[config.mk]
export PLATFORM = ihp-sg13g2
export DESIGN_NAME = mmio_ctrl
export DESIGN_NICKNAME = d
export VERILOG_FILES = /design/src/rtl/mmio_ctrl.sv
export SDC_FILE = /design/constraint.sdc
export NUM_CORES = 1
export LEC_CHECK = 0
export BUFFER_PORTS_ARGS = -buffer_cell sg13g2_buf_2
export CAP_MARGIN = 20
export CORE_ASPECT_RATIO = 0.8
export CORE_MARGIN = 22
export CORE_UTILIZATION = 64
export CTS_BUF_LIST = sg13g2_buf_2
export DETAILED_ROUTE_END_ITERATION = 12
export PLACE_DENSITY = 0.89
export SLEW_MARGIN = 20
export SYNTH_ARGS = -nofsm -noshare
export SYNTH_HDL_FRONTEND = slang
export SYNTH_SLANG_ARGS = --single-unit
[constraint.sdc]
create_clock -name clk -period 2.88 [get_ports clk]
set_input_delay 0.288 -clock clk [delete_from_list [all_inputs] [get_ports clk]]
set_output_delay 0.288 -clock clk [all_outputs]
set_load 0.02 [all_outputs]
[src/rtl/mmio_ctrl.sv]
// Memory-mapped CPU read/write controller: BIOS/DMEM/I/O read mux, UART RX/TX FIFOs,
// cycle and retired-instruction counters.
module mmio_ctrl #(
    parameter int unsigned RX_DEPTH = 8,
    parameter int unsigned TX_DEPTH = 8,
    parameter int unsigned CNT_W    = 32,
    parameter logic [3:0]  BIOS_SEL = 4'h4,
    parameter logic [3:0]  IO_SEL   = 4'h8
) (
    input  logic        clk,
    input  logic        rst_n,
    input  logic [31:0] addr,
    input  logic        re,
    input  logic        we,
    input  logic [31:0] wdata,
    input  logic [31:0] bios_doutb,
    input  logic [31:0] dmem_douta,
    output logic [31:0] dout,
    input  logic        inst_ret,
    input  logic [7:0]  rx_data,
    input  logic        rx_valid,
    output logic [7:0]  tx_data,
    output logic        tx_valid,
    input  logic        tx_ready
);

    localparam int unsigned RX_AW = $clog2(RX_DEPTH);
    localparam int unsigned TX_AW = $clog2(TX_DEPTH);
    localparam int unsigned RX_CW = RX_AW + 1;
    localparam int unsigned TX_CW = TX_AW + 1;
    localparam logic [RX_AW:0] RX_MAX = RX_CW'(RX_DEPTH);
    localparam logic [TX_AW:0] TX_MAX = TX_CW'(TX_DEPTH);

    typedef enum logic [1:0] {SEL_DMEM, SEL_BIOS, SEL_IO} src_sel_e;

    src_sel_e    sel_q, sel_d;
    logic        rd_q;
    logic [31:0] io_hold, io_rdata;

    logic [7:0]       rx_mem [RX_DEPTH];
    logic [RX_AW-1:0] rx_wr_ptr, rx_rd_ptr;
    logic [RX_AW:0]   rx_count;
    logic             rx_ovf;

    logic [7:0]       tx_mem [TX_DEPTH];
    logic [TX_AW-1:0] tx_wr_ptr, tx_rd_ptr;
    logic [TX_AW:0]   tx_count;

    logic [CNT_W-1:0] cyc_cnt, ret_cnt;

    logic       is_io, io_rd, io_wr;
    logic [7:0] reg_off;
    logic       rx_pop, rx_acc, cnt_clr, tx_pop, tx_acc;
    logic       unused_bits;

    assign unused_bits = &{1'b0, addr[27:8], wdata[31:8]};

    assign is_io   = (addr[31:28] == IO_SEL);
    assign reg_off = addr[7:0];
    assign io_rd   = re && is_io;
    assign io_wr   = we && is_io;
    assign rx_pop  = io_rd && (reg_off == 8'h04) && (rx_count != '0);
    assign rx_acc  = rx_valid && ((rx_count < RX_MAX) || rx_pop);
    assign cnt_clr = io_wr && (reg_off == 8'h18);
    assign tx_pop  = tx_valid && tx_ready;
    assign tx_acc  = io_wr && (reg_off == 8'h08) && ((tx_count < TX_MAX) || tx_pop);

    assign tx_valid = (tx_count != '0);
    assign tx_data  = tx_valid ? tx_mem[tx_rd_ptr] : '0;

    always_comb begin
        sel_d = SEL_DMEM;
        if (addr[31:28] == BIOS_SEL)
            sel_d = SEL_BIOS;
        else if (addr[31:28] == IO_SEL)
            sel_d = SEL_IO;
    end

    always_comb begin
        io_rdata = '0;
        case (reg_off)
            8'h00: io_rdata = {29'b0, rx_ovf, rx_count != '0, tx_count != TX_MAX};
            8'h04: if (rx_count != '0) io_rdata = {24'b0, rx_mem[rx_rd_ptr]};
            8'h10: io_rdata = 32'(cyc_cnt);
            8'h14: io_rdata = 32'(ret_cnt);
            8'h1C: io_rdata = {7'b0, 9'(tx_count), 7'b0, 9'(rx_count)};
            default: io_rdata = '0;
        endcase
    end

    // Memory data arrives a cycle after addr, so only the source choice is registered.
    always_comb begin
        dout = '0;
        if (rd_q) begin
            case (sel_q)
                SEL_BIOS: dout = bios_doutb;
                SEL_IO:   dout = io_hold;
                default:  dout = dmem_douta;
            endcase
        end
    end

    always_ff @(posedge clk or negedge rst_n) begin
        if (!rst_n) begin
            sel_q   <= SEL_DMEM;
            rd_q    <= 1'b0;
            io_hold <= '0;
        end else begin
            rd_q <= re;
            if (re)
                sel_q <= sel_d;
            if (io_rd)
                io_hold <= io_rdata;
        end
    end

    always_ff @(posedge clk) begin
        if (rx_acc)
            rx_mem[rx_wr_ptr] <= rx_data;
        if (tx_acc)
            tx_mem[tx_wr_ptr] <= wdata[7:0];
    end

    always_ff @(posedge clk or negedge rst_n) begin
        if (!rst_n) begin
            rx_wr_ptr <= '0;
            rx_rd_ptr <= '0;
            rx_count  <= '0;
            rx_ovf    <= 1'b0;
        end else begin
            if (rx_acc)
                rx_wr_ptr <= rx_wr_ptr + RX_AW'(1);
            if (rx_pop)
                rx_rd_ptr <= rx_rd_ptr + RX_AW'(1);
            if (rx_acc && !rx_pop)
                rx_count <= rx_count + RX_CW'(1);
            else if (!rx_acc && rx_pop)
                rx_count <= rx_count - RX_CW'(1);
            if (cnt_clr)
                rx_ovf <= 1'b0;
            else if (rx_valid && !rx_acc)
                rx_ovf <= 1'b1;
        end
    end

    always_ff @(posedge clk or negedge rst_n) begin
        if (!rst_n) begin
            tx_wr_ptr <= '0;
            tx_rd_ptr <= '0;
            tx_count  <= '0;
        end else begin
            if (tx_acc)
                tx_wr_ptr <= tx_wr_ptr + TX_AW'(1);
            if (tx_pop)
                tx_rd_ptr <= tx_rd_ptr + TX_AW'(1);
            if (tx_acc && !tx_pop)
                tx_count <= tx_count + TX_CW'(1);
            else if (!tx_acc && tx_pop)
                tx_count <= tx_count - TX_CW'(1);
        end
    end

    always_ff @(posedge clk or negedge rst_n) begin
        if (!rst_n) begin
            cyc_cnt <= '0;
            ret_cnt <= '0;
        end else if (cnt_clr) begin
            cyc_cnt <= '0;
            ret_cnt <= '0;
        end else begin
            cyc_cnt <= cyc_cnt + CNT_W'(1);
            if (inst_ret)
                ret_cnt <= ret_cnt + CNT_W'(1);
        end
    end

endmodule

==> flow_summary_export.csv, run 1 <==
group,metric,value,unit
logic_synthesis,yosys_most_used_dff,"dfrbpq_1",
route,drc_errors,0,
clock_tree,cts.sinks,248,
timing,slew_headroom,80.80,%
setup_path,worst-path-stages,9,
layout,nFillCells,1544,
logic_synthesis,yosysSeqAreaShare,50.93,%
setup_path,cp_top_family,"buffers and inverters",
setup_path,cp_max_fo,8,
setup_path,cp-startpoint,"addr[30]",
hold_path,hp-class,"in -> reg",
setup_path,crit_path_top_delay_cell,"o21ai_1",
logic_synthesis,synth.most_common_cell,"dfrbpq_1",
status,outcome,"finished, final reports clean",
route,wirelength,42880,um
power_and_ir_drop,power.density,321.9,nW/um2
logic_synthesis,netlist_top_cells_area,"dfrbpq_1, mux2_1, mux4_1",
timing,period_needed,2.107,ns
timing,drv_fanout,0,
clock_tree,cts_tree,"done",
clock_tree,numCtsBuffers,64,
route,postRouteAntennaNets,0,
layout,area_growth,11.51,%
setup_path,path_cells,"dlygate4sd3_1 > buf_2 > nor2b_1 > nand3_1 > o21ai_1 > buf_1 > nand4_1 > buf_1 > mux2_1",
timing,setup_violations,0,
route,wl_metal4,1035,um
floorplan,placeableCoreArea,36660,um2
placed_design,hpwlAfterDp,33100,um
floorplan,die_y,216.7,um
setup_path,crit_buf_inv,4,
logic_synthesis,synthCells,1239,
route,routed-wl-metal3,20190,um
route,wl_per_cell,27.07,um
floorplan,n_tap_cell,0,
global_route,grt_pass1_vias,10170,
floorplan,io_pins,184,
route,drtPass1Iterations,4,
placed_design,gp_congestion,0.6193,
clock_tree,insertion_delay,0.45,ns
floorplan,die_x,259.9,um
setup_path,worstSetupPathType,"in -> reg",
setup_path,worst_r2r_path_depth,6,
layout,antennaDiodeCount,0,
route,vias,9706,
timing,period_share,73.15,%
timing,fin_skew,0.02912,ns
clock_tree,htreeDepth,3,
route,drt_iter0_drc,396,
timing,setup-tns-final,0,ns
global_route,grt_first_pass_wirelength,67230,um
setup_path,worstReg2RegStart,"cyc_cnt[0]",
global_route,track_usage,9.843,%
setup_path,crit_top_cell,"buf_1",
logic_synthesis,syn_area,23860,um2
timing,drv_slew,0,
setup_path,max_stage_delay,0.38,ns
placed_design,io_buffers,139,
logic_synthesis,yosysTopAreaCell,"dfrbpq_1",
logic_synthesis,ys_ff_latch,248,
layout,layout-drive-gt1-share,14.02,%
clock_tree,path_clk_slew,0.06,ns
setup_path,cp.arrival,2.42,ns
floorplan,num_rows,45,
timing,hold_violations,0,
logic_synthesis,synth.avg_cell_area,19.26,um2
setup_path,reg2reg_setup_slack,1.21,ns
timing,fmax,474.7,MHz
logic_synthesis,synth_common_cells,"dfrbpq_1, mux2_1, nand2_1",
route,viasPerCell,6.128,
global_route,grt_max_degree,9,
clock_tree,cts-resized-gates,0,
floorplan,dieArea,56310,um2
layout,nets,1701,
timing,worst_pin_slew,0.4813,ns
global_route,grt-ovfl-total,0,
setup_path,r2r_end,"cyc_cnt[31]",
power_and_ir_drop,finalPower,8.564,mW
logic_synthesis,ys_types,35,
route,wl_metal2,21650,um
clock_tree,ctsRootBufferMaster,"buf_2",
timing,rsz0062_at_grt,"false",
setup_path,cp-endpoint,"rx_mem[1][0]",
clock_tree,clockBufferDepth,3,
power_and_ir_drop,cellLeakagePower,784.2,nW
setup_path,required,3.19,ns
job,max-cap-violations,0,
global_route,antenna_found_initial,0,
setup_path,critPathLaunchType,"primary input",
logic_synthesis,synth_top_area_share,50.93,%
setup_path,cp-end-kind,"flop",
power_and_ir_drop,vdd_drop_max,13850,uV
route,routed.top_layer,"Metal5",
logic_synthesis,yosysWarnings,1,
floorplan,initial_core_util,65.08,%
worst reg2reg max path, stage delays in order, from the launching register on:
cell and delay (ns):
dfrbpq_1 0.26, nand4_1 0.28, or2_1 0.26, nor4_2 0.31, nand4_1 0.25, xor2_1 0.15, nor2_1 0.06
area by class of cell:
cell class,count,area [um2],share of cell area [%]
clock buffer,65,589.7,2.217
clock inverter,27,159.7,0.6002
inverter,19,103.4,0.3888
multi-input combinational,854,10610,39.90
sequential,248,12150,45.67
tie,128,929.0,3.492
timing repair buffer,243,2058,7.734
logic make-up (layout without fill, tap and decap cells):
logic type | Yosys count | count (layout) | synth area share [%]
and+or+nand+nor | 401 | 401 | 14.60
DFF | 248 | 248 | 50.93
muxes | 206 | 206 | 18.34
AOI/OAI and AO/OA | 169 | 169 | 6.794
buffers and inverters | 136 | 354 | 4.556
xor gates and xnor gates | 78 | 78 | 4.746
other | 1 | 128 | 0.03042
worst min path at each step:
stage	slack, ns	cells after the start	start	end
finish	0.08	3	inst_ret	ret_cnt[0]
global route	0.006	2	wdata[3]	tx_mem[4][3]
CTS	0.01	3	addr[30]	sel_q[0]
detailed placement	0.28	2	io_hold[22]	io_hold[22]
global placement	0.27	2	rx_ovf	rx_ovf
floorplan	0.26	2	io_hold[3]	io_hold[3]
cell usage in the layout, fill, tap and decap left out, drive strengths merged, types with 36 or more instances in the layout:
cell | synthesis | routed
o21ai | 77 | 77
tiehi | 1 | 128
and2 | 78 | 78
mux2 | 174 | 174
buf | 117 | 304
a22oi | 36 | 36
inv | 19 | 46
xor2 | 42 | 42
dfrbpq | 248 | 248
xnor2 | 36 | 36
nand2 | 108 | 108
a21oi | 50 | 50
nor2 | 94 | 94
power by group:
part	switching, mW	internal, mW
logic	0.594	0.902
registers	0.305	5.47
clock network	0.816	0.475
flip-flops by register name, indices dropped and copies added, names as in the netlist, 4 cells and up:
name,cells
rx_count,4
rx_mem,64
cyc_cnt,32
tx_count,4
ret_cnt,32
io_hold,32
tx_mem,64
per-layer routing:
metal,track usage (%),up-vias
Metal4,0.1764,2
Metal1,-,5029
Metal2,23.17,4475
Metal3,16.70,200
Metal5,0,-
stage by stage:
step	area (um2)	utilization, %	setup slack (ns)	cells	hold WS [ns]
floorplan	24780	-	1.414	1366	0.2602
finish	26600	72.57	0.7733	1584	0.08492
detailed placement	25790	70.34	0.7597	1488	0.2793
global placement	25790	70.34	0.8351	1488	0.2721
CTS	26550	72.43	0.7699	1581	0.01297
global route	26600	72.57	0.5805	1584	0.005852
timing repair:
| action | CTS | global route |
|---|---|---|
| setup endpoints to repair | 0 | 0 |
| endpoints found under the hold margin | 1 | 4 |
| setup buffers | 0 | 0 |
| hold buffers | 1 | 3 |
Power figures use the tool's default switching activity.
==> inputs of run 2 (changes only) <==
--- a/config.mk
+++ b/config.mk
@@ -9,10 +9,10 @@
 export CAP_MARGIN = 20
 export CORE_ASPECT_RATIO = 0.8
 export CORE_MARGIN = 22
-export CORE_UTILIZATION = 64
+export CORE_UTILIZATION = 59
 export CTS_BUF_LIST = sg13g2_buf_2
 export DETAILED_ROUTE_END_ITERATION = 12
-export PLACE_DENSITY = 0.89
+export PLACE_DENSITY = 0.83
 export SLEW_MARGIN = 20
 export SYNTH_ARGS = -nofsm -noshare
 export SYNTH_HDL_FRONTEND = slang
==> constraint.sdc (replaced) <==
create_clock -name clk -period 2.1 [get_ports clk]
set_input_delay 0.21 -clock clk [delete_from_list [all_inputs] [get_ports clk]]
set_output_delay 0.21 -clock clk [all_outputs]
set_load 0.02 [all_outputs]
==> run 2 against run 1 <==
Effect of this change: the run now ends with fanout limit unresolved; global-route usage shrank 0.65 points; cell count increased by 3.2%; clock skew decreased by 0.0040 ns.
==> flow_summary_export.csv, run 2 (synthesis results as in run 1) <==
group,metric,value,unit
status,outcome,"finished with violations",
status,violations,"fanout limit",
timing,slew_headroom,85.13,%
layout,layout-drive-gt1-share,15.41,%
timing,setup_ws,0.2396,ns
setup_path,cp.arrival,1.65,ns
global_route,grt-ovfl-total,0,
setup_path,crit_path_top_delay_cell,"dfrbpq_1",
timing,fin_skew,0.02509,ns
layout,layout_common_cells,"dfrbpq_1, buf_2, mux2_1",
floorplan,n_tap_cell,0,
setup_path,required,1.89,ns
placed_design,placed_area,25960,um2
setup_path,path_cells,"buf_1 > mux4_1 > nand2_1 > a21oi_1 > buf_2",
clock_tree,ctsRootBufferMaster,"buf_2",
layout,nets,1749,
route,drc_errors,0,
layout,design_area,27220,um2
route,vias,9717,
floorplan,placeableCoreArea,39910,um2
route,drtPass1Iterations,4,
floorplan,num_rows,47,
clock_tree,clockBufferDepth,3,
route,wl_per_cell,25.96,um
power_and_ir_drop,finalPower,11.94,mW
setup_path,critPathLaunchType,"flop",
layout,reg_top3,"rx_mem x64, tx_mem x64",
layout,area_growth,14.08,%
layout,antennaDiodeCount,0,
floorplan,io_pins,184,
layout,final_cells,1635,
global_route,track_usage,9.196,%
placed_design,hpwlAfterDp,32780,um
timing,setup-tns-final,0,ns
clock_tree,htreeDepth,4,
timing,hold_violations,0,
floorplan,dieArea,60180,um2
hold_path,hp-class,"in -> reg",
setup_path,cp_max_fo,7,
clock_tree,cts.sinks,248,
timing,worst_pin_slew,0.3728,ns
global_route,grt_pass1_vias,10200,
power_and_ir_drop,cellLeakagePower,958.7,nW
layout,mostFrequentLayoutCell,"dfrbpq_1",
job,max-cap-violations,0,
route,wirelength,42450,um
global_route,grt_max_degree,17,
global_route,antenna_found_initial,0,
timing,holdWs,0.1422,ns
floorplan,die_x,268.8,um
timing,setup_violations,0,
timing,drv_fanout,1,
placed_design,io_buffers,139,
global_route,grt_first_pass_wirelength,66650,um
route,postRouteAntennaNets,0,
power_and_ir_drop,power.density,438.8,nW/um2
clock_tree,insertion_delay,0.48,ns
setup_path,max_stage_delay,0.32,ns
layout,nFillCells,1776,
timing,period_share,88.59,%
timing,fmax,537.5,MHz
route,viasPerCell,5.943,
layout,final_util,68.19,%
placed_design,dp_slack,0.2663,ns
timing,drv_slew,0,
route,drt_iter0_drc,372,
placed_design,gp_congestion,0.5974,
clock_tree,numCtsBuffers,74,
floorplan,die_y,223.9,um
floorplan,initial_core_util,59.78,%
power_and_ir_drop,vdd_drop_max,6789,uV
timing,period_needed,1.860,ns
clock_tree,cts_tree,"done",
clock_tree,path_clk_slew,0.06,ns
setup_path,worstSetupPathType,"reg -> out",
setup_path,cp-end-kind,"primary output",
placed_design,place_inst,1507,
clock_tree,postCtsSetupBuffers,0,
timing,rsz0062_at_grt,"false",
[run 2: changes by cell type in the layout (fill, tap and decap cells not counted), sizes merged]
| cell | delta |
|---|---|
| buf | +35 |
| dlygate4sd3 | +19 |
| inv | -3 |
[run 2: final cells by class]
| type | count | area [um2] | area share [%] |
|---|---|---|---|
| Sequential cell | 248 | 12150 | 44.64 |
| Multi-Input combinational cell | 854 | 10610 | 39.00 |
| Timing Repair Buffer | 281 | 2544 | 9.347 |
| Tie cell | 128 | 929.0 | 3.413 |
| Clock buffer | 81 | 734.8 | 2.700 |
| Clock inverter | 24 | 141.5 | 0.5200 |
| Inverter | 19 | 103.4 | 0.3800 |
[run 2: timing repair]
| item | CTS | global route |
|---|---|---|
| endpoints found under the hold margin | 138 | 3 |
| hold buffers | 22 | 1 |
| setup endpoints to repair | 0 | 8 |
| resized for setup | 0 | 2 |
[run 2: where the power goes]
part | internal [mW] | switching [mW] | total, mW
combinational | 1.26 | 0.807 | 2.07
sequential | 7.51 | 0.415 | 7.93
clock | 0.795 | 1.15 | 1.94
total | 9.57 | 2.37 | 11.9
[run 2: path summary, 6_finish.rpt]
kind                         startpoint      endpoint  slack [ns]  cells after the start
setup / recovery           tx_rd_ptr[0]    tx_data[1]        0.24                      5
hold / removal                       we  tx_wr_ptr[0]        0.14                      5
setup reg to reg             cyc_cnt[0]   cyc_cnt[31]        0.52                      6
hold reg to reg             io_hold[17]   io_hold[17]        0.29                      2
max in group asynchronous         rst_n      sel_q[0]        1.15                      5
min in group asynchronous         rst_n   cyc_cnt[23]        0.36                      2
[run 2: metal layers]
metal	global-route usage, %	vias up	wire, um
Metal4	0.07153	2	908
Metal3	15.84	162	20280
Metal1	-	5132	-
Metal2	21.41	4421	21230
Metal5	0	-	41
[run 2: worst max-delay path, delay by kind of cell, from the launching register on]
| kind | cells | cell delay, ns |
|---|---|---|
| muxes | 1 | 0.30 |
| DFF | 1 | 0.32 |
| buffers and inverters | 2 | 0.44 |
| AOI/OAI and AO/OA | 1 | 0.08 |
| and+or+nand+nor | 1 | 0.05 |
==> inputs of run 3 (changes only) <==
--- a/config.mk
+++ b/config.mk
@@ -5,6 +5,7 @@
 export SDC_FILE = /design/constraint.sdc
 export NUM_CORES = 1
 export LEC_CHECK = 0
+export ABC_AREA = 1
 export BUFFER_PORTS_ARGS = -buffer_cell sg13g2_buf_2
 export CAP_MARGIN = 20
 export CORE_ASPECT_RATIO = 0.8
@@ -12,7 +13,7 @@
 export CORE_UTILIZATION = 59
 export CTS_BUF_LIST = sg13g2_buf_2
 export DETAILED_ROUTE_END_ITERATION = 12
-export PLACE_DENSITY = 0.83
+export PLACE_DENSITY = 0.84
 export SLEW_MARGIN = 20
 export SYNTH_ARGS = -nofsm -noshare
 export SYNTH_HDL_FRONTEND = slang
==> run 3 against run 2 <==
Effect of this change: the flow finishes with violations (setup timing); routed wire length increased by 12%; synthesized cell count up 15%; count of clock-buffer cells in the layout down 13; via count up 20%; setup slack worse by 0.48 ns; clock skew up 0.0026 ns; largest power group unchanged.
==> flow_summary_export.csv, run 3 <==
group,metric,value,unit
job,max-cap-violations,0,
timing,period_share,111.7,%
global_route,grt-ovfl-total,0,
timing,drv_fanout,0,
logic_synthesis,synth.avg_cell_area,15.54,um2
floorplan,io_pins,184,
logic_synthesis,synth.most_common_cell,"dfrbpq_1",
floorplan,n_tap_cell,0,
logic_synthesis,synth_comb_area_leader,"simple AND/OR/NAND/NOR gates",
route,drc_errors,0,
power_and_ir_drop,p_int,8.025,mW
logic_synthesis,yosys_most_used_dff,"dfrbpq_1",
power_and_ir_drop,netSwitchingFraction,21.89,%
logic_synthesis,netlist_top_cells_area,"dfrbpq_1, nand2_1, o21ai_1",
logic_synthesis,synth_mux_area_share,0,%
logic_synthesis,yosysSeqAreaShare,54.78,%
timing,fin_skew,0.02765,ns
power_and_ir_drop,power.density,387.7,nW/um2
floorplan,die_x,260.8,um
route,postRouteAntennaNets,0,
floorplan,initial_core_util,60.24,%
placed_design,hpwlAfterDp,35570,um
setup_path,worstSetupPathType,"reg -> reg",
placed_design,gp_congestion,0.5905,
layout,mostFrequentLayoutCell,"dfrbpq_1",
layout,antennaDiodeCount,0,
timing,fmax,426.4,MHz
global_route,grt_max_degree,9,
power_and_ir_drop,seqPwrFrac,68.0,%
logic_synthesis,synth_top_area_share,54.78,%
floorplan,placeableCoreArea,36820,um2
logic_synthesis,synthCells,1427,
setup_path,reg2reg_setup_slack,-0.25,ns
layout,nets,2051,
timing,slew_headroom,79.03,%
global_route,grt_first_pass_wirelength,72960,um
setup_path,critPathLaunchType,"flop",
clock_tree,cts.sinks,248,
logic_synthesis,syn_area,22180,um2
clock_tree,insertion_delay,0.45,ns
timing,period_needed,2.345,ns
logic_synthesis,synth-xor-area-share,1.178,%
clock_tree,clockBufferDepth,3,
route,drt_iter0_drc,618,
layout,reg_top3,"rx_mem x64, tx_mem x64",
logic_synthesis,synth_common_cells,"dfrbpq_1, nand2_1, o21ai_1",
layout,nFillCells,1708,
route,viasPerCell,5.996,
logic_synthesis,yosysWarnings,1,
power_and_ir_drop,pwr-share-clk,17.6,%
setup_path,worst_r2r_path_depth,24,
layout,multiInputGateArea,8970,um2
floorplan,die_y,217.4,um
setup_path,cp-end-kind,"flop",
clock_tree,ctsRootBufferMaster,"buf_2",
floorplan,dieArea,56700,um2
global_route,grt_pass1_vias,11310,
power_and_ir_drop,pwr-share-comb,14.4,%
status,outcome,"finished with violations",
hold_path,worstHoldPathCells,3,
route,wirelength,47340,um
timing,setup_violations,15,
power_and_ir_drop,vdd_drop_max,10040,uV
global_route,antenna_found_initial,0,
setup_path,cp.arrival,2.66,ns
hold_path,min_from,"rx_data[1]",
timing,setup_ws,-0.2453,ns
placed_design,placed_area,25050,um2
timing,drv_slew,0,
hold_path,hp-class,"in -> reg",
clock_tree,numCtsBuffers,65,
layout,design_area,26500,um2
setup_path,r2r_end,"ret_cnt[27]",
power_and_ir_drop,cellLeakagePower,780.5,nW
route,wl_per_cell,24.40,um
timing,rsz0062_at_grt,"true",
power_and_ir_drop,finalPower,10.28,mW
setup_path,cp_max_fo,4,
power_and_ir_drop,p_sw,2.249,mW
route,vias,11630,
layout,layout-drive-gt1-share,15.05,%
route,drtPass1Iterations,5,
logic_synthesis,ys_ff_latch,248,
layout,area_growth,19.48,%
clock_tree,htreeDepth,3,
logic_synthesis,yosysTopAreaCell,"dfrbpq_1",
logic_synthesis,synth-simple-area-share,23.59,%
placed_design,io_buffers,139,
timing,worst_pin_slew,0.5257,ns
timing,hold_violations,0,
logic_synthesis,ys_types,29,
logic_synthesis,synth-compound-area-share,15.01,%
floorplan,num_rows,45,
clock_tree,path_clk_slew,0.06,ns
setup_path,worstReg2RegStart,"ret_cnt[0]",
hold_path,min_to,"rx_mem[6][1]",
timing,setup-tns-final,-2.293,ns
layout,final-seq-area,12160,um2
layout,layout_common_cells,"dfrbpq_1, buf_2, nand2_1",
global_route,track_usage,10.52,%
status,violations,"setup timing",
timing,holdWs,0.07312,ns
setup_path,required,2.41,ns
clock_tree,cts_tree,"done",
run 3: cell count changes in the layout (fill, tap and decap cells not counted), sizes merged, moves of 49 or more:
cell    previous run  this run
nand3             31        84
nand2b            11       100
a22oi             36        85
buf              339       421
mux2             174         0
inv               43       156
and2              78        11
nand2            108       207
o21ai             77       148
run 3: what timing repair did:
action,4_1_cts,5_1_grt
endpoints found under the setup margin,5,31
hold endpoints to repair,7,0
pin swaps,13,25
hold buffers,5,0
resized for setup,1,41
setup buffers,40,31
run 3: cell type report:
type / count / area share (%)
clock buffers: 68 / 2.328
tie cells: 128 / 3.505
flip-flops and latches: 248 / 45.87
repair buffers: 358 / 11.18
inverters: 125 / 2.622
multi-input cells: 982 / 33.85
clock inverters: 31 / 0.6436
run 3: logic make-up after synthesis:
logic type / count (synthesis)
AOI/OAI and AO/OA: 343
xor gates and xnor gates: 18
buffers and inverters: 196
DFF: 248
other: 1
and+or+nand+nor: 621
run 3: through the flow:
step / std cells / utilization (%) / worst slack (ns)
after floorplan: 1554 / - / -0.07818
after global placement: 1777 / 68.03 / 0.03918
after detailed placement: 1777 / 68.03 / -0.06596
after CTS: 1921 / 71.19 / 0.0008451
after global routing: 1940 / 71.97 / -0.4380
final: 1940 / 71.97 / -0.2453
run 3: metal layers:
metal | up-vias | track usage [%] | wire (um)
Metal1 | 5882 | - | -
Metal5 | - | 0 | 28
Metal3 | 443 | 16.66 | 20420
Metal4 | 4 | 0.4124 | 2612
Metal2 | 5304 | 26.07 | 24280
run 3: worst max path at each step:
stage | cells past startpoint | start | to | slack (ns)
floorplan | 13 | cyc_cnt[2] | cyc_cnt[31] | -0.08
global placement | 23 | ret_cnt[0] | ret_cnt[27] | 0.04
finish | 24 | ret_cnt[0] | ret_cnt[27] | -0.25
detailed placement | 23 | ret_cnt[1] | ret_cnt[27] | -0.07
CTS | 23 | ret_cnt[2] | ret_cnt[26] | 0.0008
global route | 15 | cyc_cnt[0] | cyc_cnt[31] | -0.44
run 3: power by group through the flow:
stage          Combinational, mW  Sequential (mW)  Clock (mW)
2_1_floorplan              0.916             7.00           0
3_3_place_gp                1.35             7.06           0
3_5_place_dp                1.41             7.07           0
4_1_cts                     1.44             6.97        1.81
5_1_grt                     1.65             7.00        2.01
6_report                    1.48             6.99        1.81
run 3: critical path: stages, from the launching register on:
cell	delay (ns)
dfrbpq_2	0.20
nand3_1	0.12
nor2b_2	0.09
nand2_2	0.07
nor3_2	0.13
buf_2	0.11
nand2_2	0.06
nor2_2	0.09
nand2_2	0.07
nor2_2	0.07
nand2_2	0.07
nor2_2	0.09
nand2_2	0.08
nor2_2	0.08
inv_2	0.04
nor2_2	0.08
nand2_2	0.07
nor2_2	0.08
inv_2	0.05
nor2_2	0.07
nand3_1	0.13
nor3_2	0.16
and2_1	0.13
nor2_1	0.04
nor2_1	0.05
